<file path="config.mk">
export PLATFORM = asap7
export DESIGN_NAME = eth_mii_frame_tx
export DESIGN_NICKNAME = d
export VERILOG_FILES = /design/src/rtl/eth_mii_frame_tx.sv
export SDC_FILE = /design/constraint.sdc
export NUM_CORES = 1
export LEC_CHECK = 0
export BUFFER_PORTS_ARGS = -buffer_cell BUFx4_ASAP7_75t_R
export CELL_PAD_IN_SITES_DETAIL_PLACEMENT = 1
export CELL_PAD_IN_SITES_GLOBAL_PLACEMENT = 1
export CORE_ASPECT_RATIO = 1.1
export CORE_MARGIN = 1.5
export CORE_UTILIZATION = 45
export CORNER = BC
export DETAILED_ROUTE_END_ITERATION = 8
export GPL_ROUTABILITY_DRIVEN = 0
export PLACE_DENSITY = 0.84
export SYNTH_ARGS = -nofsm -noshare
export SYNTH_HDL_FRONTEND = slang
export SYNTH_SLANG_ARGS = --single-unit
</file>
<file path="constraint.sdc">
# times in ps, capacitances in fF
create_clock -name clk -period 431 [get_ports clk]
set_input_delay 43.1 -clock clk [delete_from_list [all_inputs] [get_ports clk]]
set_output_delay 43.1 -clock clk [all_outputs]
set_load 10 [all_outputs]
</file>
<file path="src/rtl/eth_mii_frame_tx.sv">
// eth_mii_frame_tx: MII/GMII Ethernet frame transmitter.
// Adds preamble/SFD, pads short frames, appends CRC-32 FCS, keeps the IFG.
module eth_mii_frame_tx #(
  parameter int TXD_W          = 4,
  parameter int PREAMBLE_BYTES = 7,
  parameter int MIN_FRAME      = 60,
  parameter bit FCS_EN         = 1'b1,
  parameter int IFG_BYTES      = 12
) (
  input  logic             clk,
  input  logic             rst_n,
  input  logic [7:0]       data_in,
  input  logic             valid_in,
  input  logic             last_in,
  output logic             ready_out,
  output logic [TXD_W-1:0] txd,
  output logic             tx_en,
  output logic             tx_er,
  output logic             busy
);

  localparam int          BPC      = 8 / TXD_W;
  localparam logic [7:0]  PRE_B    = 8'h55;
  localparam logic [7:0]  SFD_B    = 8'hD5;
  localparam logic [31:0] POLY     = 32'hEDB88320;
  localparam logic [31:0] CRC_INIT = 32'hFFFF_FFFF;
  localparam logic [15:0] PRE_LAST = 16'(PREAMBLE_BYTES - 1);
  localparam logic [15:0] IFG_LAST = 16'(IFG_BYTES - 1);
  localparam logic [15:0] MIN_LEN  = 16'(MIN_FRAME);
  localparam logic [15:0] FCS_LAST = 16'd3;

  // ERR is the one byte time of tx_er signalling after an underrun.
  typedef enum logic [2:0] {
    IDLE, PREAMBLE, SFD, DATA, PAD, FCS, ERR, IFG
  } state_t;

  state_t      state;
  logic        beat;
  logic        last_beat;
  logic [15:0] cnt;
  logic [15:0] sent;
  logic [15:0] sent_inc;
  logic [7:0]  data_q;
  logic        last_q;
  logic [31:0] crc;
  logic [31:0] crc_nxt;
  logic [31:0] fcs_sr;
  logic [7:0]  cur_byte;

  // Select the beat-th TXD_W slice of a byte, low bits first.
  function automatic logic [TXD_W-1:0] nib(
    input logic [7:0] b,
    input logic       hi
  );
    logic [7:0] s;
    s = hi ? (b >> TXD_W) : b;
    return s[TXD_W-1:0];
  endfunction

  // Reflected CRC-32 over one TXD_W slice, LSB first.
  function automatic logic [31:0] crc_step(
    input logic [31:0]      c,
    input logic [TXD_W-1:0] d
  );
    logic [31:0] r;
    r = c;
    for (int i = 0; i < TXD_W; i++) begin
      r = (r[0] ^ d[i]) ? ((r >> 1) ^ POLY) : (r >> 1);
    end
    return r;
  endfunction

  assign last_beat = (BPC == 1) || beat;
  assign busy      = (state != IDLE);
  assign sent_inc  = (sent == 16'hFFFF) ? sent : sent + 16'd1;

  assign ready_out = last_beat &&
                     ((state == SFD) || (state == DATA && !last_q));

  // CRC absorbs whatever DATA/PAD slice is on txd this cycle.
  assign crc_nxt = (state == DATA || state == PAD) ?
                   crc_step(crc, txd) : crc;

  // Byte currently on the wire, used for the upper slice in MII mode.
  always_comb begin
    cur_byte = 8'h00;
    unique case (1'b1)
      state == PREAMBLE: cur_byte = PRE_B;
      state == SFD:      cur_byte = SFD_B;
      state == DATA:     cur_byte = data_q;
      default:           cur_byte = 8'h00;
    endcase
  end

  // Frame FSM; txd/tx_en/tx_er are loaded for the cycle being entered.
  always_ff @(posedge clk or negedge rst_n) begin
    if (!rst_n) begin
      state  <= IDLE;
      beat   <= 1'b0;
      cnt    <= '0;
      sent   <= '0;
      data_q <= '0;
      last_q <= 1'b0;
      crc    <= '0;
      fcs_sr <= '0;
      txd    <= '0;
      tx_en  <= 1'b0;
      tx_er  <= 1'b0;
    end else begin
      crc <= crc_nxt;
      if (state == IDLE) begin
        if (valid_in) begin
          state <= PREAMBLE;
          beat  <= 1'b0;
          cnt   <= '0;
          sent  <= '0;
          crc   <= CRC_INIT;
          tx_en <= 1'b1;
          tx_er <= 1'b0;
          txd   <= nib(PRE_B, 1'b0);
        end
      end else if (ready_out) begin
        beat <= 1'b0;
        if (valid_in) begin
          state  <= DATA;
          data_q <= data_in;
          last_q <= last_in;
          sent   <= sent_inc;
          txd    <= nib(data_in, 1'b0);
        end else begin
          state <= ERR;
          tx_er <= 1'b1;
          txd   <= '0;
        end
      end else if (!last_beat) begin
        beat <= 1'b1;
        if (state == FCS) begin
          fcs_sr <= fcs_sr >> TXD_W;
          txd    <= fcs_sr[2*TXD_W-1:TXD_W];
        end else begin
          txd <= nib(cur_byte, 1'b1);
        end
      end else begin
        beat <= 1'b0;
        unique case (state)
          PREAMBLE: begin
            if (cnt == PRE_LAST) begin
              state <= SFD;
              cnt   <= '0;
              txd   <= nib(SFD_B, 1'b0);
            end else begin
              cnt <= cnt + 16'd1;
              txd <= nib(PRE_B, 1'b0);
            end
          end
          DATA, PAD: begin
            if (sent < MIN_LEN) begin
              state <= PAD;
              sent  <= sent_inc;
              txd   <= '0;
            end else if (FCS_EN) begin
              state  <= FCS;
              cnt    <= '0;
              fcs_sr <= ~crc_nxt;
              txd    <= ~crc_nxt[TXD_W-1:0];
            end else begin
              state <= IFG;
              cnt   <= '0;
              tx_en <= 1'b0;
              txd   <= '0;
            end
          end
          FCS: begin
            if (cnt == FCS_LAST) begin
              state <= IFG;
              cnt   <= '0;
              tx_en <= 1'b0;
              txd   <= '0;
            end else begin
              cnt    <= cnt + 16'd1;
              fcs_sr <= fcs_sr >> TXD_W;
              txd    <= fcs_sr[2*TXD_W-1:TXD_W];
            end
          end
          ERR: begin
            state <= IFG;
            cnt   <= '0;
            tx_en <= 1'b0;
            tx_er <= 1'b0;
            txd   <= '0;
          end
          IFG: begin
            if (cnt != IFG_LAST) begin
              cnt <= cnt + 16'd1;
            end else if (valid_in) begin
              state <= PREAMBLE;
              cnt   <= '0;
              sent  <= '0;
              crc   <= CRC_INIT;
              tx_en <= 1'b1;
              tx_er <= 1'b0;
              txd   <= nib(PRE_B, 1'b0);
            end else begin
              state <= IDLE;
              cnt   <= '0;
            end
          end
          default: begin
            state <= IDLE;
          end
        endcase
      end
    end
  end

endmodule

</file>
==> results of run 1 <==
-- per-stage QoR --
stage | setup slack, ps | cell area [um^2] | utilization | hold slack [ps] | cells
finish | 78.9 | 109 | 0.499 | -3.42 | 939
floorplan | 191 | 106 | - | 26.2 | 829
detailed placement | 85.8 | 108 | 0.491 | 38.3 | 923
CTS | 80.9 | 109 | 0.499 | 5.63 | 939
global placement | 89.3 | 108 | 0.491 | 37.7 | 923
global route | 65.5 | 109 | 0.499 | 5.74 | 939
-- worst min-delay path by stage --
stage                            from                      to  cells after the start
2_1_floorplan                   rst_n        beat$_DFFE_PN0P_                      0
3_3_place_gp   fcs_sr[24]$_DFFE_PN0P_  fcs_sr[24]$_DFFE_PN0P_                      1
3_5_place_dp   fcs_sr[24]$_DFFE_PN0P_  fcs_sr[24]$_DFFE_PN0P_                      1
4_1_cts                    data_in[5]   data_q[5]$_DFFE_PN0P_                      2
5_1_grt                    data_in[5]   data_q[5]$_DFFE_PN0P_                      2
6_report                        rst_n     sent[6]$_DFFE_PN0P_                      1
-- cells by family (layout without fill, tap and decap cells) --
kind of cell	count (synthesis)	count (layout)	share of synthesized area
AO/OA/AOI/OAI	213	213	0.235
XOR/XNOR	42	42	0.0667
buffers and inverters	110	106	0.0686
flip-flops	107	107	0.402
other	1	107	0.000433
AND/OR/NAND/NOR	250	250	0.228
-- Yosys cell counts, types with 2 or more instances --
master | count | share of area
NOR3x1 | 2 | 0.0032
INVx1 | 58 | 0.025
OR5x1 | 5 | 0.0058
AND5x1 | 3 | 0.0035
AO221x1 | 7 | 0.010
AOI211x1 | 13 | 0.023
OA211x2 | 14 | 0.016
DFFASRHQNx1 | 107 | 0.40
INVx2 | 2 | 0.0012
BUFx6f | 5 | 0.0072
OAI21x1 | 12 | 0.014
AO211x2 | 2 | 0.0046
BUFx2 | 33 | 0.024
OR3x1 | 29 | 0.025
AO22x1 | 10 | 0.013
XNOR2x2 | 38 | 0.060
OAI22x1 | 10 | 0.014
BUFx4f | 3 | 0.0035
OR4x1 | 16 | 0.016
OR2x2 | 9 | 0.0078
AO21x1 | 88 | 0.076
NAND3x1 | 2 | 0.0032
AND3x1 | 73 | 0.063
NAND2x1 | 56 | 0.049
AND4x1 | 16 | 0.016
AOI22x1 | 2 | 0.0029
AO32x1 | 7 | 0.0081
AND2x2 | 17 | 0.015
OA22x2 | 4 | 0.0058
XOR2x2 | 4 | 0.0064
AOI21x1 | 10 | 0.012
NOR2x1 | 17 | 0.015
BUFx3 | 9 | 0.0078
OA21x2 | 33 | 0.033
-- layer usage --
| layer | track usage | wire length, um | vias to the layer above |
|---|---|---|---|
| M3 | 0.170 | 1100 | 341 |
| M4 | 0.0106 | 142 | 35 |
| M1 | - | - | 2645 |
| M2 | 0.182 | 809 | 4176 |
| M6 | 0 | 0 | 0 |
| M7 | 0 | 0 | - |
| M5 | 0.0207 | 50 | 0 |
-- sequential cells by signal (all words and copies together) (netlist names), 3 cells and up --
register / count
crc: 32
fcs_sr: 28
cnt: 16
sent: 16
data_q: 4
txd: 4
state: 3
-- power by group through the flow --
stage	combinational (mW)	sequential (mW)	clock [mW]
floorplan	0.0106	0.261	0
global placement	0.0219	0.262	0
detailed placement	0.0219	0.262	0
CTS	0.0219	0.253	0.206
global route	0.0239	0.253	0.216
finish	0.0222	0.254	0.206
-- worst max-delay path: stages, from the launching register on --
cell and delay, ps:
DFFASRHQNx1 91, AND3x2 50, INVx2 38, AND2x4 30, AND2x2 17, AOI211x1 16, NAND2x1 9, BUFx3 38
OA211x2 50
-- cell type report --
type	instances	area, um^2
clock buffers	10	0.991
clock inverters	6	0.802
tie cells	107	4.68
fillers	1460	110
repair buffers	30	2.96
inverters	60	2.65
multi-input cells	505	53.5
flip-flops and latches	107	40.6
well taps	114	3.32
==> results.json, run 1 <==
{
  "cts_sinks": 107,
  "die-area_um2": 323,
  "final_cell_mix": "DFFASRHQNx1 (107), TIEHIx1 (107), AO21x1 (88), AND3x1 (73), INVx1 (58)",
  "fin_crit_ps": 352,
  "slew_violations": 62,
  "crit_required_ps": 479,
  "postCtsSetupBuffers": 0,
  "vias": 7197,
  "ir_worst_vdd_v": 0.00173,
  "synthesis.area_um2": 101,
  "io-pin-count": 20,
  "crit_fanout": 33,
  "slew_headroom": -0.181,
  "grt_use_total": 0.0791,
  "core_area_um2": 219,
  "synth_area_per_cell_um2": 0.140,
  "cts.htree.levels": 3,
  "cts_tree": "built",
  "status": "finished, violations left",
  "hold_slack_ps": -3.42,
  "p_sw_frac": 0.331,
  "worstReg2RegEnd": "sent[15]$_DFFE_PN0P_",
  "initial_core_util": 0.460,
  "ctsLongestPathBuffers": 2,
  "p_leak_nw": 63.9,
  "path_clk_slew_ps": 32,
  "p_seq_frac": 0.527,
  "drt-total-wl_mm": 2.11,
  "synth-seq-cells": 107,
  "drtPass1Iterations": 4,
  "reg2reg_slack_ps": 79,
  "timing.fmax_mhz": 2840,
  "grt_max_degree": 108,
  "p_per_area_nw_per_um2": 4400,
  "max-cap-violations": 0,
  "grt_pass1_vias": 6850,
  "violations": "hold timing, slew limit",
  "critPathCapture": "sent[15]$_DFFE_PN0P_",
  "p_comb_frac": 0.046,
  "final_antenna_net_count": 0,
  "internal_power_uw": 322,
  "min_path_type": "in2async",
  "drtIter0Drc": 189,
  "dp_hpwl_mm": 1.40,
  "antenna-diode-count": 0,
  "die_h_um": 18.7,
  "cp.arrival_ps": 400,
  "crit_start": "state[0]$_DFFE_PN0P_",
  "setup_viol": 0,
  "fin_skew_ps": 7.96,
  "drive_above_1_share": 0.212,
  "r2r_start": "state[0]$_DFFE_PN0P_",
  "ys.flop_type": "DFFASRHQNx1",
  "rows": 57,
  "yosysWarnings": 1,
  "cts_made_buffers": 9,
  "crit_type": "reg2reg",
  "clkPwrFrac": 0.427,
  "routed_via_density": 7.66,
  "end_kind": "flip-flop",
  "power.total_uw": 481,
  "drcViolationCount": 0,
  "gr-total-overflow": 0,
  "rsz0062_at_grt": "false",
  "dieWidth_um": 17.3,
  "nets": 832,
  "synthCells": 723,
  "yosysSeqAreaShare": 0.402,
  "clockRootBuffer": "BUFx4",
  "port_buffers": 19,
  "tns_ps": 0,
  "clk_latency_ps": 56,
  "area_growth_syn_to_layout_pct": 8.36,
  "grt_pass1_wl_mm": 3.39,
  "period_share": 0.817,
  "routedWlPerCell_um": 2.24,
  "worst_setup_path_start_kind": "flip-flop",
  "cts_resized": 0,
  "hold_viol_final": 5,
  "switchingPower_uw": 160,
  "reg2reg_depth": 8,
  "ys_types": 41,
  "async_flop_share": 1.00,
  "tightest_slew_ps": 378,
  "cts_hold_buffers": 0
}
Power figures use the tool's default switching activity.
==> run 2: changes to the inputs <==
clock period = 360 ps   (was 431 ps; I/O delays follow)
==> results.json, run 2 (same netlist as run 1, synthesis figures left out) <==
{
  "slew_violations": 0,
  "setup_slack_ps": 28.1,
  "reg_top3": "crc: 32 flops, fcs_sr: 28 flops",
  "final_cell_mix": "DFFASRHQNx1 (107), TIEHIx1 (107), AO21x1 (88), AND3x1 (73), INVx1 (58)",
  "cp.arrival_ps": 372,
  "crit_type": "reg2reg",
  "worst_setup_path_start_kind": "flip-flop",
  "die-area_um2": 323,
  "place_inst": 927,
  "grt_pass1_vias": 6784,
  "stdcell_area_um2": 110,
  "fin_crit_ps": 332,
  "crit_chain": "AND3x2, INVx2, AND2x4, AND2x2, AOI211x1, BUFx3, NAND2x1, BUFx6f, NAND2x1",
  "cpPeakStageDelay_ps": 67,
  "routedWlPerCell_um": 2.24,
  "drcViolationCount": 0,
  "timing.fmax_mhz": 3010,
  "final_antenna_net_count": 0,
  "cts_tree": "built",
  "r2r_start": "state[0]$_DFFE_PN0P_",
  "vias": 7236,
  "worstHoldPathCells": 3,
  "die_h_um": 18.7,
  "drtPass1Iterations": 4,
  "cts_sinks": 107,
  "grt_max_degree": 108,
  "tightest_slew_ps": 234,
  "slew_headroom": 0.270,
  "dp_hpwl_mm": 1.42,
  "ctsLongestPathBuffers": 2,
  "grt_pass1_wl_mm": 3.41,
  "min_path_type": "in2reg",
  "status": "completed",
  "end_kind": "flip-flop",
  "rsz0062_at_grt": "false",
  "cts.htree.levels": 3,
  "hp-start": "data_in[6]",
  "antenna-diode-count": 0,
  "worstReg2RegEnd": "crc[29]$_DFF_PN0_",
  "reg2reg_depth": 9,
  "max-cap-violations": 0,
  "area_growth_syn_to_layout_pct": 9.36,
  "dieWidth_um": 17.3,
  "drive_above_1_share": 0.218,
  "dp_slack_ps": 43.3,
  "rows": 57,
  "top_register": "crc",
  "crit_required_ps": 400,
  "core_area_um2": 219,
  "postCtsSetupBuffers": 0,
  "hold_viol_final": 0,
  "nets": 838,
  "clk_latency_ps": 54,
  "port_buffers": 19,
  "p_per_area_nw_per_um2": 5380,
  "cpMaxStageDelayCell": "DFFASRHQNx1",
  "placed_cell_area_um2": 108,
  "drtIter0Drc": 193,
  "drt-total-wl_mm": 2.11,
  "period_share": 0.922,
  "initial_core_util": 0.460,
  "tns_ps": 0,
  "reg2reg_slack_ps": 28,
  "cts_made_buffers": 9,
  "gr-total-overflow": 0,
  "grt_use_total": 0.0801,
  "fin_skew_ps": 6.14,
  "ir_worst_vdd_v": 0.00323,
  "io-pin-count": 20,
  "p_leak_nw": 64.9,
  "final_cells": 945,
  "setup_viol": 0,
  "path_clk_slew_ps": 26,
  "whs_endpoint": "data_q[6]$_DFFE_PN0P_",
  "clockRootBuffer": "BUFx4",
  "crit_top_cell": "NAND2x1",
  "crit_fanout": 32,
  "routed_via_density": 7.66,
  "largest_reg_flops": 32
}
## run 2: changes by cell type in the layout (fill, tap and decap cells not counted), sizes merged
| cell | before | now |
|---|---|---|
| CKINVDC | 1 | 2 |
| INV | 65 | 64 |
| BUF | 40 | 46 |
## run 2: cell type report
class	instances	area, um^2
Clock inverter	6	1.09
Tie cell	107	4.68
Tap cell	114	3.32
Fill cell	1453	109
Multi-Input combinational cell	505	53.5
Timing Repair Buffer	36	3.57
Inverter	60	2.65
Clock buffer	10	1.09
Sequential cell	107	40.6
## run 2: repair_timing
action | CTS | global route
gates resized for setup | 0 | 0
hold buffers | 2 | 0
hold endpoints to repair | 2 | 0
setup endpoints to repair | 0 | 0
## run 2: power by group
group / switching, mW / internal, mW
clock: 0.175 / 0.0890
sequential: 0 / 0.303
combinational: 0.0225 / 0.00447
## run 2: how the worst max path moves through the flow
stage	startpoint	slack, ps	end
2_1_floorplan	sent[2]$_DFFE_PN0P_	120	fcs_sr[30]$_DFFE_PN0P_
3_3_place_gp	state[0]$_DFFE_PN0P_	47	crc[23]$_DFF_PN0_
3_5_place_dp	state[0]$_DFFE_PN0P_	43	crc[15]$_DFF_PN0_
4_1_cts	state[0]$_DFFE_PN0P_	38	crc[15]$_DFF_PN0_
5_1_grt	state[0]$_DFFE_PN0P_	17	crc[15]$_DFF_PN0_
6_report	state[0]$_DFFE_PN0P_	28	crc[29]$_DFF_PN0_
## run 2: per-stage QoR
stage / hold slack, ps / util / power [mW]
after floorplan: 19.1 / - / 0.325
after global placement: 37.3 / 0.493 / 0.339
after detailed placement: 37.9 / 0.493 / 0.339
after CTS: 6.01 / 0.503 / 0.597
after global routing: 4.21 / 0.503 / 0.610
final: 7.57 / 0.503 / 0.594
## run 2: critical path, delay by kind of cell, from the launching register on
kind / cells / cell delay [ps]
AO/OA/AOI/OAI: 1 / 10
flip-flops: 1 / 67
buffers and inverters: 3 / 87
AND/OR/NAND/NOR: 5 / 128
## run 2: routing by layer
layer	global-route usage	vias to the layer above	wire length [um]
M5	0.0175	0	42
M7	0	-	0
M2	0.179	4229	802
M3	0.177	320	1140
M6	0	0	0
M4	0.0133	30	131
M1	-	2657	-
